[config.mk]
export PLATFORM = asap7
export DESIGN_NAME = shift_arbiter
export DESIGN_NICKNAME = d
export VERILOG_FILES = /design/src/rtl/shift_arbiter.sv
export SDC_FILE = /design/constraint.sdc
export NUM_CORES = 1
export LEC_CHECK = 0
export BUFFER_PORTS_ARGS = -buffer_cell BUFx3_ASAP7_75t_R
export CORE_ASPECT_RATIO = 1.4
export CORE_MARGIN = 1
export CORE_UTILIZATION = 37
export CORNER = BC
export CTS_CLUSTER_SIZE = 25
export DETAILED_ROUTE_END_ITERATION = 16
export HOLD_SLACK_MARGIN = 8.0
export PLACE_DENSITY = 0.58
export REMOVE_ABC_BUFFERS = 1
export SYNTH_ARGS = -nofsm -noshare
export SYNTH_HDL_FRONTEND = slang
export SYNTH_SLANG_ARGS = --single-unit
[constraint.sdc]
# times in ps, capacitances in fF
create_clock -name clk -period 790 [get_ports clk]
set_input_delay 79 -clock clk [delete_from_list [all_inputs] [get_ports clk]]
set_output_delay 79 -clock clk [all_outputs]
set_load 0.5 [all_outputs]
[src/rtl/shift_arbiter.sv]
`default_nettype none
// ============================================================================
// Module   : shift_arbiter (with helper module shifter)
// Purpose  : Round-robin arbiter that shares one barrel shifter between m
//            requesters.
//            - One request is granted per cycle.
//            - The result goes to a one-entry registered response stage,
//              tagged with the index of the winning requester.
// Ports    : clk, rst          clock, synchronous active-high reset
//            req_valid[m]      per-requester request strobe
//            req_ready[m]      one-hot grant (combinational)
//            req_a[m*n]        operands, requester i at [i*n +: n]
//            req_b[m*clog2(n)] shift amounts
//            req_op[3*m]       {rot, left, sign} per requester
//            resp_valid/ready  response handshake
//            resp_out[n]       shift result
//            resp_id[clog2(m)] index of the requester that produced resp_out
//            stall_cnt[16]     saturating count of stalled response cycles
//                              (only with SHIFT_ARB_STALL_CNT_EN defined)
// Options  : SHIFT_ARB_STALL_CNT_EN adds the stall_cnt output and counter.
// Revision : 1.0  initial release
// ============================================================================

`ifndef DEFAULT_WIDTH
`define DEFAULT_WIDTH 8
`endif

// ----------------------------------------------------------------------------
// shifter: combinational barrel shifter.
//   op = {rot, left, sign}
//   rot=1          : rotate (left or right)
//   rot=0, left=1  : logical shift left
//   rot=0, left=0  : shift right (arithmetic when sign=1)
// ----------------------------------------------------------------------------
module shifter #(
  parameter int n = `DEFAULT_WIDTH
) (
  input  logic [n-1:0]         a,
  input  logic [$clog2(n)-1:0] b,
  input  logic [2:0]           op,
  output logic [n-1:0]         y
);
  logic [2*n-1:0] dbl_l;
  logic [2*n-1:0] dbl_r;

  always_comb begin
    // Rotations come from shifting the operand concatenated with itself.
    dbl_l = {a, a} << b;
    dbl_r = {a, a} >> b;
    y     = a;
    case (op[2:1])
      2'b11: y = dbl_l[2*n-1:n];
      2'b10: y = dbl_r[n-1:0];
      2'b01: y = a << b;
      default: begin
        // Kept outside a ternary so the signed operand keeps >>> arithmetic.
        if (op[0]) y = $signed(a) >>> b;
        else       y = a >> b;
      end
    endcase
  end
endmodule

module shift_arbiter #(
  parameter int n = `DEFAULT_WIDTH,
  parameter int m = 4
) (
  input  logic                     clk,
  input  logic                     rst,
  input  logic [m-1:0]             req_valid,
  output logic [m-1:0]             req_ready,
  input  logic [m*n-1:0]           req_a,
  input  logic [m*$clog2(n)-1:0]   req_b,
  input  logic [3*m-1:0]           req_op,
  output logic                     resp_valid,
  input  logic                     resp_ready,
  output logic [n-1:0]             resp_out,
  output logic [$clog2(m)-1:0]     resp_id
`ifdef SHIFT_ARB_STALL_CNT_EN
  ,
  output logic [15:0]              stall_cnt
`endif
);
  localparam int IDW = $clog2(m);
  localparam int BW  = $clog2(n);

  logic [n-1:0]   a_arr  [m];
  logic [BW-1:0]  b_arr  [m];
  logic [2:0]     op_arr [m];

  logic [IDW-1:0] ptr;
  logic [IDW-1:0] gnt_idx;
  logic           gnt_found;
  logic           grant_any;
  logic           slot_free;
  logic [IDW:0]   scan_sum;
  logic [IDW-1:0] scan_idx;
  logic [IDW-1:0] ptr_next;
  logic [n-1:0]   shift_y;

  // Unpack the flat request buses into per-requester arrays.
  for (genvar i = 0; i < m; i++) begin : g_unpack
    assign a_arr[i]  = req_a[i*n +: n];
    assign b_arr[i]  = req_b[i*BW +: BW];
    assign op_arr[i] = req_op[3*i +: 3];
  end

  assign slot_free = !resp_valid || resp_ready;

  // Scan ptr, ptr+1, ... (mod m) and keep the first valid requester.
  always_comb begin
    gnt_found = 1'b0;
    gnt_idx   = '0;
    scan_sum  = '0;
    scan_idx  = '0;
    for (int k = 0; k < m; k++) begin
      scan_sum = {1'b0, ptr} + (IDW+1)'(k);
      if (scan_sum >= (IDW+1)'(m)) scan_sum = scan_sum - (IDW+1)'(m);
      scan_idx = scan_sum[IDW-1:0];
      if (!gnt_found && req_valid[scan_idx]) begin
        gnt_found = 1'b1;
        gnt_idx   = scan_idx;
      end
    end
  end

  // Nothing is accepted while in reset, so the grant is masked with rst.
  assign grant_any = slot_free && gnt_found && !rst;
  assign req_ready = grant_any ? ({{(m-1){1'b0}}, 1'b1} << gnt_idx) : '0;
  assign ptr_next  = (gnt_idx == IDW'(m-1)) ? '0 : gnt_idx + 1'b1;

  shifter #(.n(n)) u_shifter (
    .a  (a_arr[gnt_idx]),
    .b  (b_arr[gnt_idx]),
    .op (op_arr[gnt_idx]),
    .y  (shift_y)
  );

  // A grant always reloads the slot, which also covers drain-and-refill.
  always_ff @(posedge clk) begin
    if (rst) begin
      ptr        <= '0;
      resp_valid <= 1'b0;
      resp_out   <= '0;
      resp_id    <= '0;
    end else if (grant_any) begin
      ptr        <= ptr_next;
      resp_valid <= 1'b1;
      resp_out   <= shift_y;
      resp_id    <= gnt_idx;
    end else if (resp_ready) begin
      resp_valid <= 1'b0;
    end
  end

`ifdef SHIFT_ARB_STALL_CNT_EN
  always_ff @(posedge clk) begin
    if (rst) begin
      stall_cnt <= '0;
    end else if (resp_valid && !resp_ready && stall_cnt != 16'hFFFF) begin
      stall_cnt <= stall_cnt + 16'd1;
    end
  end
`endif

endmodule
`default_nettype wire

# After elaboration in Yosys (flattened, before gate mapping)

Cells that the tools add are included.

Output and inout port bits: 15
Register bits after elaboration: 13
Word-level logic and storage cells: 79

$add $sub $neg: 8
Muxes and demuxes: 35
Reduce and logical (&&, ||, !) cells: 12
Bitwise operators: 1
$lt $le $gt $ge: 9
Shift-type cells: 6
Eq/ne operators: 4

Operator list:

| kind                                                 | count |
|---|---|
| two-way mux 8 bit                                    | 3 |
| case mux 8 bit (3 select lines)                      | 1 |
| two-way mux 2 bit                                    | 9 |
| binary-select mux 8 bit (select 2 bit)               | 1 |
| << shifter 16 x 3 -> 16 bit                          | 1 |
| >> shifter 16 x 3 -> 8 bit                           | 1 |
| binary-select mux 3 bit (select 2 bit)               | 2 |
| >= comparator 3 bit (second input constant)          | 4 |
| < comparator 2 x 3 -> 1 bit (second input constant)  | 4 |
| two-way mux 3 bit                                    | 4 |
| two-way mux 1 bit                                    | 10 |
| binary-select mux 1 bit (select 2 bit)               | 4 |
| << shifter 8 x 3 -> 8 bit                            | 1 |
| >> shifter 8 x 3 -> 8 bit                            | 1 |
| >>> shifter 8 x 3 -> 8 bit                           | 1 |
| subtractor 2 x 1 -> 2 bit (second input constant)    | 4 |
| adder 2 x 2 -> 3 bit (second input constant)         | 2 |
| == test 2 bit (second input constant)                | 3 |
| logical AND 1 bit                                    | 5 |
| logical NOT 1 bit                                    | 5 |
| two-way mux 4 bit                                    | 1 |
| << shifter 1 x 2 -> 4 bit (first input constant)     | 1 |
| adder 2 x 1 -> 3 bit (second input constant)         | 1 |
| >= comparator 2 x 3 -> 1 bit (second input constant) | 1 |
| 5 further kinds                                      | 5 |

# Longest topological paths before layout

Gate-level depths: netlist of the first run.

Depth in word-level cells: 21
Gate-level depth with buffers: 15
Gate-level depth less buffers: 11

# By module

Synthesis of the first run repeated with hierarchy kept, for this count alone.

Cell total of the unflattened synthesis: 333
Area total of the unflattened synthesis: 33.826 um^2

Modules (own cells, without submodules):

| module        | times used | area each (um^2) | cells each |
|---|---|---|---|
| shift_arbiter | 1          | 17.306           | 169 |
| shifter       | 1          | 16.519           | 164 |

# Worst setup path after synthesis of the first run

No wires, ideal clock.

Kind: input -> register
From: in req_valid[0]
To: reg resp_out[2]
Cell stages on the path: 13
Required time: 780.7 ps
Data arrival time: 322.8 ps
Setup slack: 457.9 ps
Setup time: 9.3 ps
Path buffers: 2
Cells stage by stage: AND3x1 > AOI221x1 > AND3x2 > BUFx6f > AND3x1 > OR4x1 > BUFx6f > NAND2x2 > OA21x2 > NAND2x1 > OA211x2 > OR5x1 > AO32x1

Longest elaborated chain between the ends: 19

Ends and longest elaborated chain:

| item                                                                                             | RTL line      | text |
|---|---|---|
| start: declaration                                                                               | 70            | `input logic [m-1:0] req_valid,` |
| binary-select mux 1 bit (select 2 bit)                                                           | 120           | `if (!gnt_found && req_valid[scan_idx]) begin` |
| two-way mux 1 bit (not written as such)                                                          | 120           |  |
| two-way mux 1 bit                                                                                | 120           |  |
| logical NOT 1 bit                                                                                | 120           |  |
| logical AND 1 bit                                                                                | 120           |  |
| two-way mux 1 bit                                                                                | 120           |  |
| logical NOT 1 bit                                                                                | 120           |  |
| logical AND 1 bit                                                                                | 120           |  |
| [2 not listed]                                                                                   | --            |  |
| logical AND 1 bit                                                                                | 120           |  |
| two-way mux 2 bit                                                                                | 120           |  |
| inverter 2 -> 3 bit (not written as such)                                                        | 133, 134, 135 |  |
| binary-select mux 8 bit (select 2 bit) or binary-select mux 3 bit (select 2 bit) (tied branches) | 133, 134      |  |
| two-way mux 8 bit (not written as such) or two-way mux 3 bit (tied branches) (2 in series)       | 133, 134      |  |
| >> shifter 8 x 3 -> 8 bit or >>> shifter 8 x 3 -> 8 bit (tied branches)                          | 58, 57        |  |
| two-way mux 8 bit                                                                                | 57            | `if (op[0]) y = $signed(a) >>> b;` |
| case mux 8 bit (3 select lines)                                                                  | 51            | `case (op[2:1])` |
| end signal: assignment                                                                           | 149           | `resp_out <= shift_y;` |
| end: declaration                                                                                 | 77            | `output logic [n-1:0] resp_out,` |

Several ways; a longest one is shown, not always the timed one. The select of a mux whose other input is x is not followed.
A chain may end at the register's enable or synchronous reset.

# Worst setup path after layout of the first run

From: reg ptr[1]
To: reg resp_out[2]

Longest elaborated chain between the ends: 21

Ends and longest elaborated chain:

| item                                                                          | RTL line | text |
|---|---|---|
| start: declaration                                                            | 91       | `logic [IDW-1:0] ptr;` |
| start signal: assignment                                                      | 147      | `ptr <= ptr_next;` |
| parallel branches: the longest is 21 deep, another holds adder 2 x 1 -> 3 bit | --       |  |

Several ways; the timed one is not identified. The select of a mux whose other input is x is not followed.

==> impl_metrics.ini, run 1 <==
[status]
status = finished, final reports clean

[clock_tree]
tritoncts_num_sinks = 13
post_cts_hold_buffer_count = 0
tritoncts = done
cts.repair.resized = 0
post-cts-setup-buffer-count = 0
cts_buffer_depth = 2
clk_root_buffer_cell = BUFx4_ASAP7_75t_R
cts_htree_levels = 1
worst_setup_hold_path_clk_slew_ps = 13
cts_buffers = 3
clkLatencyLatePin_ps = 37

[synth]
top_post_synthesis_cells_by_area = DFFHQNx1_ASAP7_75t_R, AND3x1_ASAP7_75t_R, OA211x2_ASAP7_75t_R, OA21x2_ASAP7_75t_R, AND2x2_ASAP7_75t_R
synthesized_cell_area_um2 = 35.9
postSynthRegisterBits = 13
syn-instance-count = 346
synth-seq-area-share_pct = 10.6
synth.distinct_cells = 39
ys_dominant_reg_cell = DFFHQNx1_ASAP7_75t_R
synth.avg_cell_area_um2 = 0.104
netlist.top_cell.by_area = DFFHQNx1_ASAP7_75t_R
synth_warnings = 1
yosysMostFrequentCell = INVx1_ASAP7_75t_R
yosys.area.top_type_share_pct = 10.6
yosys-top-cells-count = INVx1_ASAP7_75t_R, AND3x1_ASAP7_75t_R
asyncSetResetFlopFracSynth_pct = 0

[die]
die_height_um = 13.7
placement_rows = 42
ioPinCount = 78
die_area_um2 = 141
floorplan.initialDensity_pct = 38.3
floorplan.core_area_um2 = 93.7
floorplan.die.width_um = 10.3

[timing]
worst_hold_slack_ps = 36.6
finalCritPeriodShare_pct = 52.7
worst-slew-pin-transition_ps = 152
setup_viol = 0
final_period_minus_worst_setup_slack_ps = 416
timing.clock.skew_ps = 1.14
final-hold-violation-count = 0
max_freq_ghz = 2.40
grt_setup_unrepaired = no
timing.slew.headroom_pct = 52.6
finalMaxSlewViolations = 0
totalNegativeSetupSlack_ps = 0

[setup_path]
timing.critical_path.from_type = flop
critPathCaptureType = flop
worstPathRequired_ps = 826
worst_ep_arrival_time_ps = 452
crit_path_max_fo = 22
criticalPathCategory = flop to flop

[power_and_ir_drop]
total_power_uw = 246
power.density_cell_area_nw_per_um2 = 5720
power_leakage_uw = 0.0273
worst_ir_drop_vdd_v = 0.00113

[grt]
wire_length_of_the_first_global_routing_pass_mm = 1.44
globalRouteTotalUtil_pct = 7.80
grt_overflow = 0
grt_max_degree = 40
grt_pass1_vias = 3285

[cells_and_area]
multiInputGateArea_um2 = 27.6
final_design_area_no_fill_um2 = 42.9
layoutNonFillerInstCount = 485
layout.filler_cells = 569
drive_above_1_share_pct = 44.6
finalNetCount = 465
sequential_cell_area_um2 = 3.79
antenna_cells = 0
area.growth.synth_to_final_pct = 19.6

[placed_design]
buffer_ports.inserted = 77
post_dp_cell_area_um2 = 42.5
place_congestion = 0.583
place_inst = 481
half_perimeter_wire_length_after_detailed_placement_um = 743

[routing]
first_iter_violations = 77
finalWirelength_um = 898
postRouteAntennaNets = 0
detail_route.drc_violations = 0
route.detailed.wl_per_inst_um = 1.85
detail_route.first_pass.iterations = 4
num_vias = 3300
via_to_cell_ratio = 6.80

[run]
timing.max_cap.violations = 0

[hold_path]
timing.hold.worst.class = flop to flop
[logic make-up after synthesis]
logic type | synth area share, %
AND/OR/NAND/NOR | 38.9
AO/OA/AOI/OAI | 37.5
buffers and inverters | 12.6
flip-flops | 10.6
XOR/XNOR | 0.447
[flip-flops by register name, summed over array words and instances, names as in the netlist]
signal	count
resp_out	8
resp_id	2
ptr	2
resp_valid	1
[layout make-up]
type	instances	share of cell area, %
clock buffer	4	0.883
inverter	43	4.42
multi-input combinational	263	64.3
sequential	13	8.83
tap	84	5.71
timing repair buffer	78	15.9
[report_power, final]
group          switching (uW)  internal, uW  total, uW
registers                3.22          34.2       37.4
clock network            8.52          10.7       19.2
logic                    96.2          92.7        189
total                     108           138        246
[critical path: stages, from the launching register on]
cell,delay [ps]
DFFHQNx1_ASAP7_75t_R,58
AND2x2_ASAP7_75t_R,26
OA21x2_ASAP7_75t_R,18
AO221x1_ASAP7_75t_R,60
AO21x1_ASAP7_75t_R,32
NAND3x1_ASAP7_75t_R,67
NOR3x1_ASAP7_75t_R,30
OR3x1_ASAP7_75t_R,24
OA21x2_ASAP7_75t_R,15
AO32x1_ASAP7_75t_R,23
OR5x1_ASAP7_75t_R,31
AO32x1_ASAP7_75t_R,22
[layer usage]
metal  global-route usage, %  wire length [um]  vias to the layer above
M3                      17.7               472                      190
M2                      14.5               311                     1697
M5                      4.10                59                        0
M7                         0                 0                        -
M6                         0                 0                        0
M1                         -                 -                     1357
M4                      1.33                55                       56
[through the flow]
step,setup WS [ps],utilization (%)
global route,356,45.8
finish,374,45.8
detailed placement,342,45.4
global placement,347,45.4
CTS,374,45.8
floorplan,291,-
[worst paths after layout]
kind	start	to	slack (ps)	depth (start not counted)
min reg2reg	resp_id[0]	resp_id[0]	37	1
max reg2reg	ptr[1]	resp_out[2]	374	11
max	ptr[1]	resp_out[2]	374	11
min	resp_id[0]	resp_id[0]	37	1
[placed cells by master (no fill, tap or decap), types with 11 or more instances in the layout]
master                instances
AND2x2_ASAP7_75t_R           24
OA211x2_ASAP7_75t_R          23
NAND2x1_ASAP7_75t_R          24
INVx1_ASAP7_75t_R            42
OR3x1_ASAP7_75t_R            24
OA21x2_ASAP7_75t_R           24
AND3x1_ASAP7_75t_R           37
BUFx3_ASAP7_75t_R            78
AO221x1_ASAP7_75t_R          11
DFFHQNx1_ASAP7_75t_R         13
AO21x1_ASAP7_75t_R           23
(Power assumes the default switching activity.)
==> run 2, diff against run 1 <==
ABC_AREA = 1   (was default)
PLACE_DENSITY = 0.56   (was 0.58)
clock period = 410 ps   (was 790 ps; I/O delays follow)
==> impl_metrics.ini, run 2 <==
[clock_tree]
tritoncts_num_sinks = 13
cts_buffer_depth = 2
worst_setup_hold_path_clk_slew_ps = 14
tritoncts = done
cts_buffers = 3
clk_root_buffer_cell = BUFx4_ASAP7_75t_R
cts.repair.resized = 0
post-cts-setup-buffer-count = 0
clkLatencyLatePin_ps = 38
cts_htree_levels = 1
post_cts_hold_buffer_count = 0

[setup_path]
critPathCaptureType = flop
critical_path.reg2reg.startpoint = ptr[0]
crit-reg2reg-capture = resp_out[6]
capturing_instance_or_port_of_the_critical_path = resp_out[6]
critPathLaunch = ptr[0]
criticalPathCategory = flop to flop
crit_path_max_fo = 31
reg2reg_setup_slack_ps = 28
worstPathRequired_ps = 447
worst_ep_arrival_time_ps = 418
number_of_cells_on_the_worst_reg_to_reg_path = 20
timing.critical_path.from_type = flop

[synth]
netlist.top_cell.by_area = NOR2x1_ASAP7_75t_R
yosys.area.top_type_share_pct = 18.9
synth.distinct_cells = 24
top_post_synthesis_cells_by_area = NOR2x1_ASAP7_75t_R, OAI21x1_ASAP7_75t_R, AOI21x1_ASAP7_75t_R, NAND2x1_ASAP7_75t_R, DFFHQNx1_ASAP7_75t_R
synthesized_cell_area_um2 = 45.8
asyncSetResetFlopFracSynth_pct = 0
ys_dominant_reg_cell = DFFHQNx1_ASAP7_75t_R
yosysMostFrequentCell = NOR2x1_ASAP7_75t_R
yosys-top-cells-count = NOR2x1_ASAP7_75t_R, OAI21x1_ASAP7_75t_R, AOI21x1_ASAP7_75t_R
synth_warnings = 1
syn-instance-count = 449
postSynthRegisterBits = 13
synth.avg_cell_area_um2 = 0.102
synth-seq-area-share_pct = 8.27

[routing]
detail_route.first_pass.iterations = 3
num_vias = 3769
postRouteAntennaNets = 0
route.layer.m2.wl_um = 377
route.detailed.wl_per_inst_um = 1.71
via_to_cell_ratio = 6.13
first_iter_violations = 21
detail_route.drc_violations = 0
finalWirelength_mm = 1.05
wire_length_on_m4_um = 55
m3_length_um = 572

[timing]
grt_setup_unrepaired = no
timing.clock.skew_ps = 1.65
finalMaxSlewViolations = 0
timing.slew.headroom_pct = 60.5
max_freq_ghz = 2.62
final-hold-violation-count = 0
setup_viol = 0
worst-slew-pin-transition_ps = 126
finalCritPeriodShare_pct = 93.1
final_period_minus_worst_setup_slack_ps = 382

[grt]
globalRouteTotalUtil_pct = 7.65
grt_max_degree = 32
grt_pass1_vias = 3792
grt_overflow = 0
wire_length_of_the_first_global_routing_pass_mm = 1.75

[cells_and_area]
largest_register_ff_count = 8
top_regs = resp_out (8), ptr (2), resp_id (2)
area.growth.synth_to_final_pct = 19.8
fin_util_pct = 45.3
commonest_cells_after_routing_fill_and_taps_aside = NOR2x1_ASAP7_75t_R, BUFx3_ASAP7_75t_R, OAI21x1_ASAP7_75t_R, AOI21x1_ASAP7_75t_R, NAND2x1_ASAP7_75t_R
finalNetCount = 583
layout.cells.most_common = NOR2x1_ASAP7_75t_R
largest-register = resp_out
drive_above_1_share_pct = 26.4
antenna_cells = 0

[die]
placement_rows = 48
die_area_um2 = 173
floorplan.core_area_um2 = 121
ioPinCount = 78
floorplan.initialDensity_pct = 37.8
floorplan.die.width_um = 11.4
die_height_um = 15.2

[status]
status = finished, final reports clean

[placed_design]
half_perimeter_wire_length_after_detailed_placement_um = 937
place_congestion = 0.592
buffer_ports.inserted = 77

[run]
timing.max_cap.violations = 0

[hold_path]
timing.hold.worst.class = primary input to flop
## run 2: changes by cell type in the layout (fill, tap and decap cells not counted), moves of 13 or more
| cell | change |
|---|---|
| OR3x1_ASAP7_75t_R | -24 |
| AND3x1_ASAP7_75t_R | -35 |
| NAND2x1_ASAP7_75t_R | +42 |
| OA211x2_ASAP7_75t_R | -21 |
| AO21x1_ASAP7_75t_R | -13 |
| AND2x2_ASAP7_75t_R | -17 |
| NOR2x1_ASAP7_75t_R | +93 |
| AOI21x1_ASAP7_75t_R | +62 |
| OAI21x1_ASAP7_75t_R | +64 |
## run 2: final cells by class
| class | count | area (um^2) |
|---|---|---|
| Timing Repair Buffer | 90 | 8.22 |
| Sequential cell | 13 | 3.79 |
| Tap cell | 96 | 2.80 |
| Clock buffer | 4 | 0.379 |
| Fill cell | 701 | 66.2 |
| Inverter | 48 | 2.17 |
| Multi-Input combinational cell | 364 | 37.5 |
## run 2: per-stage QoR
stage / instances / cell area [um^2] / setup TNS [ps] / hold slack [ps] / setup WS, ps
floorplan: 425 / 43.5 / -1993 / 35.7 / -242
global placement: 611 / 54.5 / 0 / 45.5 / 33.3
detailed placement: 611 / 54.5 / 0 / 46.2 / 30.0
CTS: 615 / 54.9 / 0 / 14.7 / 35.7
global route: 615 / 54.9 / 0 / 14.5 / 11.9
finish: 615 / 54.9 / 0 / 15.0 / 28.2
## run 2: how the worst min path moves through the flow
| stage | from | cells after the start | end | slack, ps |
|---|---|---|---|---|
| 2_1_floorplan | rst | 1 | resp_id[1] | 36 |
| 3_3_place_gp | resp_out[5] | 2 | resp_out[5] | 46 |
| 3_5_place_dp | resp_out[5] | 2 | resp_out[5] | 46 |
| 4_1_cts | rst | 2 | resp_out[2] | 15 |
| 5_1_grt | rst | 2 | resp_out[2] | 14 |
| 6_report | rst | 2 | resp_out[2] | 15 |
## run 2: logic make-up (layout without fill, tap and decap cells)
logic type / after synthesis / in the layout / synth area share, %
xor+xnor: 2 / 2 / 0.700
compound gates: 171 / 171 / 42.4
simple gates: 191 / 191 / 38.8
flops: 13 / 13 / 8.27
buf+inv: 72 / 142 / 9.83
## run 2: critical path, stage by stage, from the launching register on
cell                  delay [ps]
DFFHQNx1_ASAP7_75t_R          41
BUFx3_ASAP7_75t_R             27
NAND2x1_ASAP7_75t_R           22
AOI21x1_ASAP7_75t_R           18
INVx1_ASAP7_75t_R             16
NAND2x1_ASAP7_75t_R           15
OAI21x1_ASAP7_75t_R           14
OAI21x1_ASAP7_75t_R           13
BUFx6f_ASAP7_75t_R            26
NOR2x1_ASAP7_75t_R            15
OAI21x1_ASAP7_75t_R            9
NAND2x1_ASAP7_75t_R           35
NOR2x1_ASAP7_75t_R            27
NOR2x1_ASAP7_75t_R            20
INVx1_ASAP7_75t_R             12
NAND2x1_ASAP7_75t_R           11
NAND2x1_ASAP7_75t_R            9
AOI21x1_ASAP7_75t_R           10
NAND2x1_ASAP7_75t_R            8
NOR2x1_ASAP7_75t_R             9
AOI21x1_ASAP7_75t_R            7
## run 2: metal layers
layer  global-route usage (%)  share of wire, %
M2                       15.3                36
M3                       17.2                54
M4                       1.41               5.2
M5                       2.73               4.6
M6                          0                 0
M7                          0                 0
Power of run 2 is not shown: default switching activity piles up to over one toggle a cycle in this logic, so the estimate is an artifact.
